$ cat src/rtl/carry_select_adder8_if.sv
// Operand/result bundle for carry_select_adder8.
// OVF is present only when CSA8_OVF_EN is defined.
interface carry_select_adder8_if;
  logic [7:0] A;
  logic [7:0] B;
  logic       Cin;
  logic [7:0] S;
  logic       Cout;
`ifdef CSA8_OVF_EN
  logic       OVF;

  modport master (output A, output B, output Cin, input S, input Cout, input OVF);
  modport slave  (input A, input B, input Cin, output S, output Cout, output OVF);
`else
  modport master (output A, output B, output Cin, input S, input Cout);
  modport slave  (input A, input B, input Cin, output S, output Cout);
`endif
endinterface

$ cat src/rtl/carry_select_adder8.sv
// Registered 8-bit carry-select adder: ripple low nibble selects a precomputed high nibble.
// Define CSA8_OVF_EN to add the registered signed-overflow output OVF.
module carry_select_adder8 (
  input logic                 clk,
  input logic                 rst,
  carry_select_adder8_if.slave bus
);

  // Returns {carry_out, sum[3:0]} of a 4-bit ripple of full adders.
  function automatic logic [4:0] rca4(input logic [3:0] a, input logic [3:0] b,
                                      input logic ci);
    logic [4:0] c;
    logic [3:0] s;
    c[0] = ci;
    for (int i = 0; i < 4; i++) begin
      s[i]     = a[i] ^ b[i] ^ c[i];
      c[i+1]   = (a[i] & b[i]) | (c[i] & (a[i] ^ b[i]));
    end
    return {c[4], s};
  endfunction

  logic [4:0] lo_res;
  logic [4:0] hi0_res;
  logic [4:0] hi1_res;
  logic [3:0] s_lo;
  logic [3:0] s_hi;
  logic       c4;
  logic       c8;

  always_comb begin
    lo_res  = rca4(bus.A[3:0], bus.B[3:0], bus.Cin);
    hi0_res = rca4(bus.A[7:4], bus.B[7:4], 1'b0);
    hi1_res = rca4(bus.A[7:4], bus.B[7:4], 1'b1);
    s_lo    = lo_res[3:0];
    c4      = lo_res[4];
    s_hi    = c4 ? hi1_res[3:0] : hi0_res[3:0];
    c8      = c4 ? hi1_res[4]   : hi0_res[4];
  end

  logic [7:0] s_q;
  logic       cout_q;

  always_ff @(posedge clk) begin
    if (rst) begin
      s_q    <= 8'h00;
      cout_q <= 1'b0;
    end else begin
      s_q    <= {s_hi, s_lo};
      cout_q <= c8;
    end
  end

  assign bus.S    = s_q;
  assign bus.Cout = cout_q;

`ifdef CSA8_OVF_EN
  logic ovf;
  logic ovf_q;

  assign ovf = (bus.A[7] == bus.B[7]) && (s_hi[3] != bus.A[7]);

  always_ff @(posedge clk) begin
    if (rst) ovf_q <= 1'b0;
    else     ovf_q <= ovf;
  end

  assign bus.OVF = ovf_q;
`endif

endmodule

$ cat src/flat_wrapper.sv
// flat-port wrapper written by rule: the top's interface ports become plain ports
module carry_select_adder8_flat 
  (clk, rst, bus_A, bus_B, bus_Cin, bus_S, bus_Cout);
  carry_select_adder8_if bus_i ();
  input logic clk;
  input logic rst;
  input wire logic [$bits(bus_i.A)-1:0] bus_A;
  input wire logic [$bits(bus_i.B)-1:0] bus_B;
  input wire logic [$bits(bus_i.Cin)-1:0] bus_Cin;
  output wire logic [$bits(bus_i.S)-1:0] bus_S;
  output wire logic [$bits(bus_i.Cout)-1:0] bus_Cout;
  assign bus_i.A = bus_A;
  assign bus_i.B = bus_B;
  assign bus_i.Cin = bus_Cin;
  assign bus_S = bus_i.S;
  assign bus_Cout = bus_i.Cout;
  carry_select_adder8 u_core (.clk(clk), .rst(rst), .bus(bus_i));
endmodule
$ cat config.mk
export PLATFORM = ihp-sg13g2
export DESIGN_NAME = carry_select_adder8_flat
export DESIGN_NICKNAME = d
export VERILOG_FILES = /design/src/rtl/carry_select_adder8_if.sv /design/src/rtl/carry_select_adder8.sv /design/src/flat_wrapper.sv
export SDC_FILE = /design/constraint.sdc
export NUM_CORES = 1
export LEC_CHECK = 0
export BUFFER_PORTS_ARGS = -buffer_cell sg13g2_buf_2
export CORE_AREA = 20 20 83 86
export DETAILED_ROUTE_END_ITERATION = 6
export DIE_AREA = 0 0 103 106
export SETUP_SLACK_MARGIN = 0.15
export SYNTH_ARGS = -nofsm -noshare
export SYNTH_HDL_FRONTEND = slang
export SYNTH_SLANG_ARGS = --single-unit
$ cat constraint.sdc
create_clock -name clk -period 1 [get_ports clk]
set_input_delay 0.05 -clock clk [delete_from_list [all_inputs] [get_ports clk]]
set_output_delay 0.05 -clock clk [all_outputs]
set_load 0.02 [all_outputs]
# [Yosys cells after proc, flatten, opt, wreduce, memory -nomap -nowiden]
# Index checks and enable logic that the tools add are counted.
[totals] output_inout_bits=9 ff_bits=9 wordCells=52 input_bits=19
[op_classes] n_bitwise=48 n_mux=2
[op_table] operator="$and A1 B1 Y1" count=18
[op_table] operator="$xor A1 B1 Y1" count=18
[op_table] operator="$or A1 B1 Y1" count=11
[op_table] operator="$mux W4" count=1
[op_table] operator="$mux W1" count=1
[op_table] operator="$not A1 Y1" count=1

# [Logic depth before layout (Yosys ltp)]
# Gate-level depths: netlist (run 1).
[logic_depth] depth_word=10 mapped_depth=6 mapped_depth_nobuf=6

# [Least setup slack after synthesis (run 1)]
# Ideal clock, no wire load.
[synth_timing] path_type="input to register" startpoint="input port bus_A[3]" endpoint="register u_core.cout_q, in the netlist u_core.bus.Cout" required_ns=0.874 setup_slack_ns=0.163 path_stages=6 arrival_ns=0.711 n_path_buf=0 path_cell_list="nor2_2 > nor2_1 > a221oi_1 > o21ai_1 > o21ai_1 > a21oi_1"
[synth_via] elab_chain_cells=4
[synth_lines] item="from (decl)" line="flat_wrapper.sv:7" rtl="input wire logic [$bits(bus_i.A)-1:0] bus_A;"
[synth_lines] item="$xor A1 B1 Y1" line="carry_select_adder8.sv:17" rtl="c[i+1] = (a[i] & b[i]) | (c[i] & (a[i] ^ b[i]));"
[synth_lines] item="$and A1 B1 Y1" line="carry_select_adder8.sv:17"
[synth_lines] item="$or A1 B1 Y1 (*)" line="carry_select_adder8.sv:17"
[synth_lines] item="$mux W1 (*)" line="carry_select_adder8.sv:37" rtl="c8 = c4 ? hi1_res[4] : hi0_res[4];"
[synth_lines] item="to (signal assigned)" line="carry_select_adder8.sv:46" rtl="cout_q <= 1'b0;"
[synth_lines] item="to (signal assigned)" line="carry_select_adder8.sv:49" rtl="cout_q <= c8;"
[synth_lines] item="to (decl)" line="carry_select_adder8.sv:41" rtl="logic cout_q;"
# Mark *: on every way between the ends. The rest lies on a longest branch, timed or not.
# A chain may end at the register's enable or synchronous reset.

# [Worst setup path after layout (run 1)]
[layout_timing] startpoint="input port bus_A[1]" endpoint="register u_core.s_q[5], in the netlist u_core.bus.S[5]"
[layout_via] elab_chain_cells=8
[layout_lines] item="$xor A1 B1 Y1" line="carry_select_adder8.sv:17"
[layout_lines] item="$and A1 B1 Y1" line="carry_select_adder8.sv:17"
[layout_lines] item="$or A1 B1 Y1 (*)" line="carry_select_adder8.sv:17"
[layout_lines] item="$and A1 B1 Y1 (*)" line="carry_select_adder8.sv:17"
[layout_lines] item="$or A1 B1 Y1 (*)" line="carry_select_adder8.sv:17"
[layout_lines] item="$and A1 B1 Y1 (*)" line="carry_select_adder8.sv:17"
[layout_lines] item="$or A1 B1 Y1 (*)" line="carry_select_adder8.sv:17"
[layout_lines] item="$mux W4 (*)" line="carry_select_adder8.sv:36" rtl="s_hi = c4 ? hi1_res[3:0] : hi0_res[3:0];"
[layout_lines] item="to (signal assigned)" line="carry_select_adder8.sv:48" rtl="s_q <= {s_hi, s_lo};"
[layout_lines] item="to (decl)" line="carry_select_adder8.sv:40" rtl="logic [7:0] s_q;"
# Marked as above.

==> out/summary.txt, run 1 <==
Flop pwr share: 60.2%
IO buf count: 27
pins over their fanout limit: 0
fin nets: 154
FILL cells: 252
run status: complete, no violations
unrepaired setup endpoints after global routing: yes
Metal3 Routed Length: 871 um
Avg Cell Area, Syn: 13.09 sq um
routability cong.: 0.4891
startpoint types: input port
internal power: 0.0006932 W
register area share after synthesis: 36.22%
H-tree depth: 1
root buffer cell: buf_2
Netlist cell types: 21
Die Area: 10920 sq um
Critical path buffers and inverters: 2
Worst path max stage delay: 190 ps
Slew @ Worst Pin: 200.4 ps
total track usage: 3.323%
Clock Power Share: 14.4%
Setup crit end kind: flip-flop
core outline area: 3774 sq um
antenna violations before repair: 0
critical path, cell by cell: buf_2 > nor2_2 > nor3_1 > a221oi_1 > buf_2 > nor2_1 > nor3_1 > nand2b_1
clock buffer depth: 2
Cell Rows: 16
critical path data arrival time: 830 ps
dominant cell type by area after synthesis: dfrbpq_1
final setup vio count: 0
TritonCTS Sinks: 9
TritonCTS clock tree: done
vias in the first global route: 714
Wirelength per Cell: 18.50 um
# diodes: 0
Synth top area share: 36.22%
grt ovf: 0
TritonRoute pass-1 iters: 4
worst hold slack: 86.59 ps
crit-path max FO: 4
Sw Pwr: 0.0002019 W
PnR worst setup slack: 201.2 ps
final hold viol count: 0
Max VDD drop: 1.598 mV
remaining antenna violation count: 0
combinational group share of total power: 25.3%
Iteration-0 DRC Markers: 20
Max Cap Violations: 0
hold_buf cts: 0
Die Ht: 106 um
worst hold-check path type: in -> reg
initial core utilization: 32.26%
Syn. warnings: 1
final wirelength: 2.479 mm
Well Taps: 0
Max Clk Rate: 1252 MHz
critical path's top delay family: simple AND/OR/NAND/NOR gates
Power Dens Cells: 564.6 nW/um^2
sw frac: 22.55%
worst slack at placement: -14.74 ps
most frequent cells in the layout: buf_2, nor2_1, nand2_1, o21ai_1
Metal2 wire length: 1.602 mm
Vias/cell: 4.940
CP Data Required Time: 1040 ps
crit share post-route: 79.88%
Yosys reg bits: 9
IO Pins: 28
pin count of the biggest net entering global routing: 8
leak pwr: 141.4 nW
minimum clock period: 798.8 ps
die width: 103 um
hpwl dp: 2.168 mm
slowest CP cell: a221oi_1
Crit Path Class: in -> reg
Metal4 wire len: 6 um
Worst-path clk slew: 50 ps
fraction of layout cells with a size suffix above 1: 29.10%
first-pass GRT wire length: 4.010 mm
most common cell after layout, fill and taps aside: buf_2
DR vias: 662
Cells after Synth: 93
leading post-synthesis cells by cell area: dfrbpq_1, nor2_1, a21oi_1, o21ai_1, nand2_1
mapped cell area: 1217 sq um
synthesis-to-finish area growth: 30.25%
Slew HR: 92.01%
# DRC: 0
fin. max-slew vios: 0
Synth Flop Type: dfrbpq_1
TritonCTS buffer count: 3
top layer in use: Metal4
## layer usage
| metal | up-vias | track usage, % |
|---|---|---|
| Metal1 | 390 | - |
| Metal2 | 268 | 9.839 |
| Metal3 | 4 | 4.312 |
| Metal4 | 0 | 0 |
| Metal5 | - | 0 |
## power by group through the flow
stage / sequential, W / clock [W] / combinational, W
floorplan: 0.000570 / 0 / 0.000106
global placement: 0.000545 / 0 / 0.000217
detailed placement: 0.000546 / 0 / 0.000222
CTS: 0.000540 / 0.000132 / 0.000224
global route: 0.000542 / 0.000147 / 0.000254
finish: 0.000539 / 0.000129 / 0.000227
## tightest hold or removal path, cell delays in order
cell,delay (ps)
buf_2,60
o21ai_1,40
a21oi_1,50
## metrics by stage
stage / instance area, sq um / setup TNS, ps / utilization, % / total power (W) / instances
after floorplan: 1276 / 0 / - / 0.0006756 / 101
after global placement: 1528 / 0 / 40.48 / 0.0007620 / 129
after detailed placement: 1528 / -14.74 / 40.48 / 0.0007685 / 129
after CTS: 1568 / 0 / 41.54 / 0.0008961 / 133
after global routing: 1586 / 0 / 42.02 / 0.0009419 / 134
final: 1586 / 0 / 42.02 / 0.0008953 / 134
## flip-flops by register name (all words and copies together) (netlist names)
register	cells
u_core.bus.Cout	1
u_core.bus.S	8
## Yosys cell counts, types with 2 or more instances
library cell,number
nor2_2,4
xor2_1,4
nand2_1,12
a21oi_1,10
inv_1,2
o21ai_1,10
a22oi_1,2
nor2_1,16
or2_1,2
and2_1,2
xnor2_1,6
nand2b_1,2
nand3_1,2
dfrbpq_1,9
nor3_1,4
## repair_timing
action / in CTS / in global routing
gates resized for setup: 1 / 3
setup buffers: 0 / 1
hold endpoints to repair: 0 / 0
pin swaps: 0 / 3
setup endpoints to repair: 1 / 4
## path summary, 6_finish.rpt
path	end	startpoint	cells past startpoint
max	u_core.bus.S[5]	bus_A[1]	8
min	u_core.bus.Cout	bus_A[7]	3
## kinds of logic after synthesis
| logic type | share of synthesized area (%) |
|---|---|
| XOR/XNOR | 11.92 |
| flip-flops | 36.22 |
| buffers and inverters | 1.490 |
| AO/OA/AOI/OAI | 18.92 |
| other | 0.5962 |
| AND/OR/NAND/NOR | 30.85 |
## cell type report
class	count	area (sq um)	share of cell area, %
multi-input combinational	80	767.5	48.40
sequential	9	440.9	27.80
timing repair buffer	30	268.5	16.93
tie	9	65.32	4.119
clock buffer	3	27.22	1.716
inverter	2	10.89	0.6865
clock inverter	1	5.443	0.3432
(Power assumes the default switching activity.)
==> inputs of run 2 (changes only) <==
--- a/config.mk
+++ b/config.mk
@@ -5,6 +5,7 @@
 export SDC_FILE = /design/constraint.sdc
 export NUM_CORES = 1
 export LEC_CHECK = 0
+export ABC_AREA = 1
 export BUFFER_PORTS_ARGS = -buffer_cell sg13g2_buf_2
 export CORE_AREA = 20 20 83 86
 export DETAILED_ROUTE_END_ITERATION = 6
==> constraint.sdc (replaced) <==
create_clock -name clk -period 0.8 [get_ports clk]
set_input_delay 0.04 -clock clk [delete_from_list [all_inputs] [get_ports clk]]
set_output_delay 0.04 -clock clk [all_outputs]
set_load 0.02 [all_outputs]
==> run 2 against run 1 <==
  * Non-clock buffer count is 48 higher
  * Total power rose by 33%
  * Critical path depth increased by 6
  * Routed wire length up 4.4%
  * Sequential power rose by 23%
  * Worst hold slack worse by 73 ps
  * First-iteration DRC count is 15% lower
  * Sequential cell count unchanged
  * Synthesized cell count fell by 34%
  * Final area up 13%
  * Count of clock-buffer cells in the layout stayed put
  * The flow now finishes with violations (negative setup slack)
==> out/summary.txt, run 2 <==
dominant cell type by area after synthesis: dfrbpq_1
pin count of the biggest net entering global routing: 9 (+1)
PnR worst setup slack: -206.9 ps (-408.1 ps)
max FFs per register: 8 (unchanged)
slowest CP cell: o21ai_1
crit-path max FO: 2 (-2)
Worst-path clk slew: 50 ps (about the same)
IO Pins: 28 (unchanged)
remaining antenna violation count: 0 (unchanged)
leak pwr: 134.3 nW (-5.0%)
Netlist cell types: 14 (-33%)
clock buffer depth: 2 (unchanged)
Wirelength per Cell: 17.13 um (-7.4%)
Placed Area: 1437 sq um (-5.9%)
TritonRoute pass-1 iters: 4 (unchanged)
routability cong.: 0.4926 (+0.72%)
hold path depth: 2 (-1)
run status: finished with violations
Setup crit end kind: flip-flop
CP Data Required Time: 840 ps (-200 ps)
Avg Cell Area, Syn: 15.85 sq um (+21%)
final setup vio count: 7 (+7)
Synth Flop Type: dfrbpq_1
Stages on worst setup path: 14 (+6)
sw frac: 21.70% (-0.85 points)
leading post-synthesis cells by cell area: dfrbpq_1, nand2_2, xor2_1, o21ai_1, nand2_1
TritonCTS Sinks: 9 (unchanged)
Slew @ Worst Pin: 142.9 ps (-57.48 ps)
Power Dens Cells: 665.8 nW/um^2 (+18%)
startpoint types: input port
grt ovf: 0 (unchanged)
fraction of layout cells with a size suffix above 1: 39.74% (+11 points)
worst slack at placement: -332.6 ps (-317.8 ps)
most frequent cells in the layout: buf_1, buf_2, nand2_2, dfrbpq_1, tiehi
core outline area: 3774 sq um (unchanged)
most common cell after layout, fill and taps aside: buf_1
Yosys reg bits: 9 (unchanged)
minimum clock period: 1007 ps
# DRC: 0 (unchanged)
Vias/cell: 4.338 (-12%)
first-pass GRT wire length: 3.888 mm (-3.0%)
Critical path buffers and inverters: 10 (+8)
TritonCTS clock tree: done
critical path's top delay family: buffers and inverters
IO buf count: 27 (unchanged)
DR vias: 655 (-1.1%)
Crit Path Class: in -> reg
total chip power: 0.001193 W (+33%)
Iteration-0 DRC Markers: 17 (-15%)
critical path data arrival time: 1040 ps (+210 ps)
Max Clk Rate: 993.1 MHz
internal power: 0.0009344 W (+35%)
hold_buf cts: 0 (unchanged)
die width: 103 um (unchanged)
FILL cells: 237 (-6.0%)
Syn. warnings: 1 (unchanged)
critical path, cell by cell: buf_16 > nor2_2 > o21ai_1 > nand2_2 > buf_2 > buf_1 > buf_1 > buf_1 > buf_1 > buf_1 > buf_1 > buf_1 > buf_2 > nor2b_2
antenna violations before repair: 0 (unchanged)
Die Ht: 106 um (unchanged)
failing checks: negative setup slack
# diodes: 0 (unchanged)
Max VDD drop: 1.324 mV (-17%)
synth cell count leaders: nand2_2, dfrbpq_1, nand2_1, o21ai_1, xor2_1
Max Cap Violations: 0 (unchanged)
pins over their fanout limit: 0 (unchanged)
synthesis-to-finish area growth: 85.37%
Final Instance Area: 1793 sq um (+13%)
Cells after Synth: 61 (-34%)
Well Taps: 0 (unchanged)
Cell Rows: 16 (unchanged)
mapped cell area: 967.1 sq um (-21%)
fin nets: 171 (+11%)
vias in the first global route: 609 (-15%)
final wirelength: 2.587 mm (+4.4%)
most frequent cell after synthesis: nand2_2
register area share after synthesis: 45.59% (+9.4 points)
cell mode on critical path: buf_1
Slew HR: 94.30% (+2.3 points)
hpwl dp: 1.821 mm (-16%)
final hold viol count: 0 (unchanged)
TritonCTS buffer count: 3 (unchanged)
Flop pwr share: 55.7% (-4.5 points)
root buffer cell: buf_2
Die Area: 10920 sq um (unchanged)
crit share post-route: 125.9%
worst hold-check path type: in -> reg
fin. max-slew vios: 0 (unchanged)
Worst path max stage delay: 130 ps (-60 ps)
initial core utilization: 25.62% (-6.6 points)
area of the multi-input gates: 511.7 sq um (-33%)
Clock Power Share: 13.6% (-0.8 points)
register area: 440.9 sq um (unchanged)
combinational group share of total power: 30.7% (+5.4 points)
Synth top area share: 45.59% (+9.4 points)
total track usage: 3.323% (unchanged)
H-tree depth: 1 (unchanged)
Sw Pwr: 0.0002589 W (+28%)
unrepaired setup endpoints after global routing: yes
-- run 2: changes by cell type after synthesis, sizes merged, moves of 2 or more --
cell / change
a21oi: -8
a22oi: -2
and2: -2
nand2: +10
nand3: -2
nor2: -17
nor2b: +5
nor3: -4
o21ai: -2
or2: -3
xnor2: -6
xor2: +3
-- run 2: cell type report --
| class | instances | area share [%] |
|---|---|---|
| Timing Repair Buffer | 78 | 39.98 |
| Multi-Input combinational cell | 49 | 28.54 |
| Sequential cell | 9 | 24.60 |
| Tie cell | 9 | 3.644 |
| Clock buffer | 3 | 1.518 |
| Inverter | 2 | 1.417 |
| Clock inverter | 1 | 0.3036 |
-- run 2: what timing repair did --
action	in CTS	in global routing
setup endpoints to repair	5	8
pin swaps	2	3
setup buffers	25	4
resized for setup	4	12
hold endpoints to repair	0	0
-- run 2: logic make-up (layout without fill, tap and decap cells) --
group	after synthesis	after routing	synth area share (%)
and+or+nand+nor	32	32	31.33
AOI/OAI and AO/OA	10	10	9.944
DFF	9	9	45.59
xor gates and xnor gates	7	7	10.51
buffers and inverters	2	84	1.876
other	1	9	0.7505
-- run 2: metrics by stage --
step,setup TNS [ps],std cells,hold WS (ps),util [%]
CTS,-675.9,147,7.124,45.48
finish,-1149,151,13.51,47.50
floorplan,-406.9,69,89.90,-
global route,-1849,151,9.158,47.50
detailed placement,-1279,118,170.8,38.08
global placement,-1070,118,167.9,38.08
-- run 2: worst paths after layout --
check,from,endpoint,slack [ps]
worst max-delay path,bus_A[0],u_core.bus.S[1],-210
worst min-delay path,rst,u_core.bus.Cout,10
-- run 2: per-layer routing --
metal	part of all wire [%]	routed length [um]	track usage, %
Metal2	68	1750	11.22
Metal3	29	752	3.325
Metal4	3.2	84	0
Metal5	0	0	0
-- run 2: power by group through the flow --
stage                     sequential (W)  clock, W  combinational [W]
after global placement          0.000672         0           0.000256
final                           0.000665  0.000162           0.000366
after floorplan                 0.000699         0           0.000111
after detailed placement        0.000674         0           0.000263
after global routing            0.000667  0.000183           0.000399
after CTS                       0.000665  0.000171           0.000324
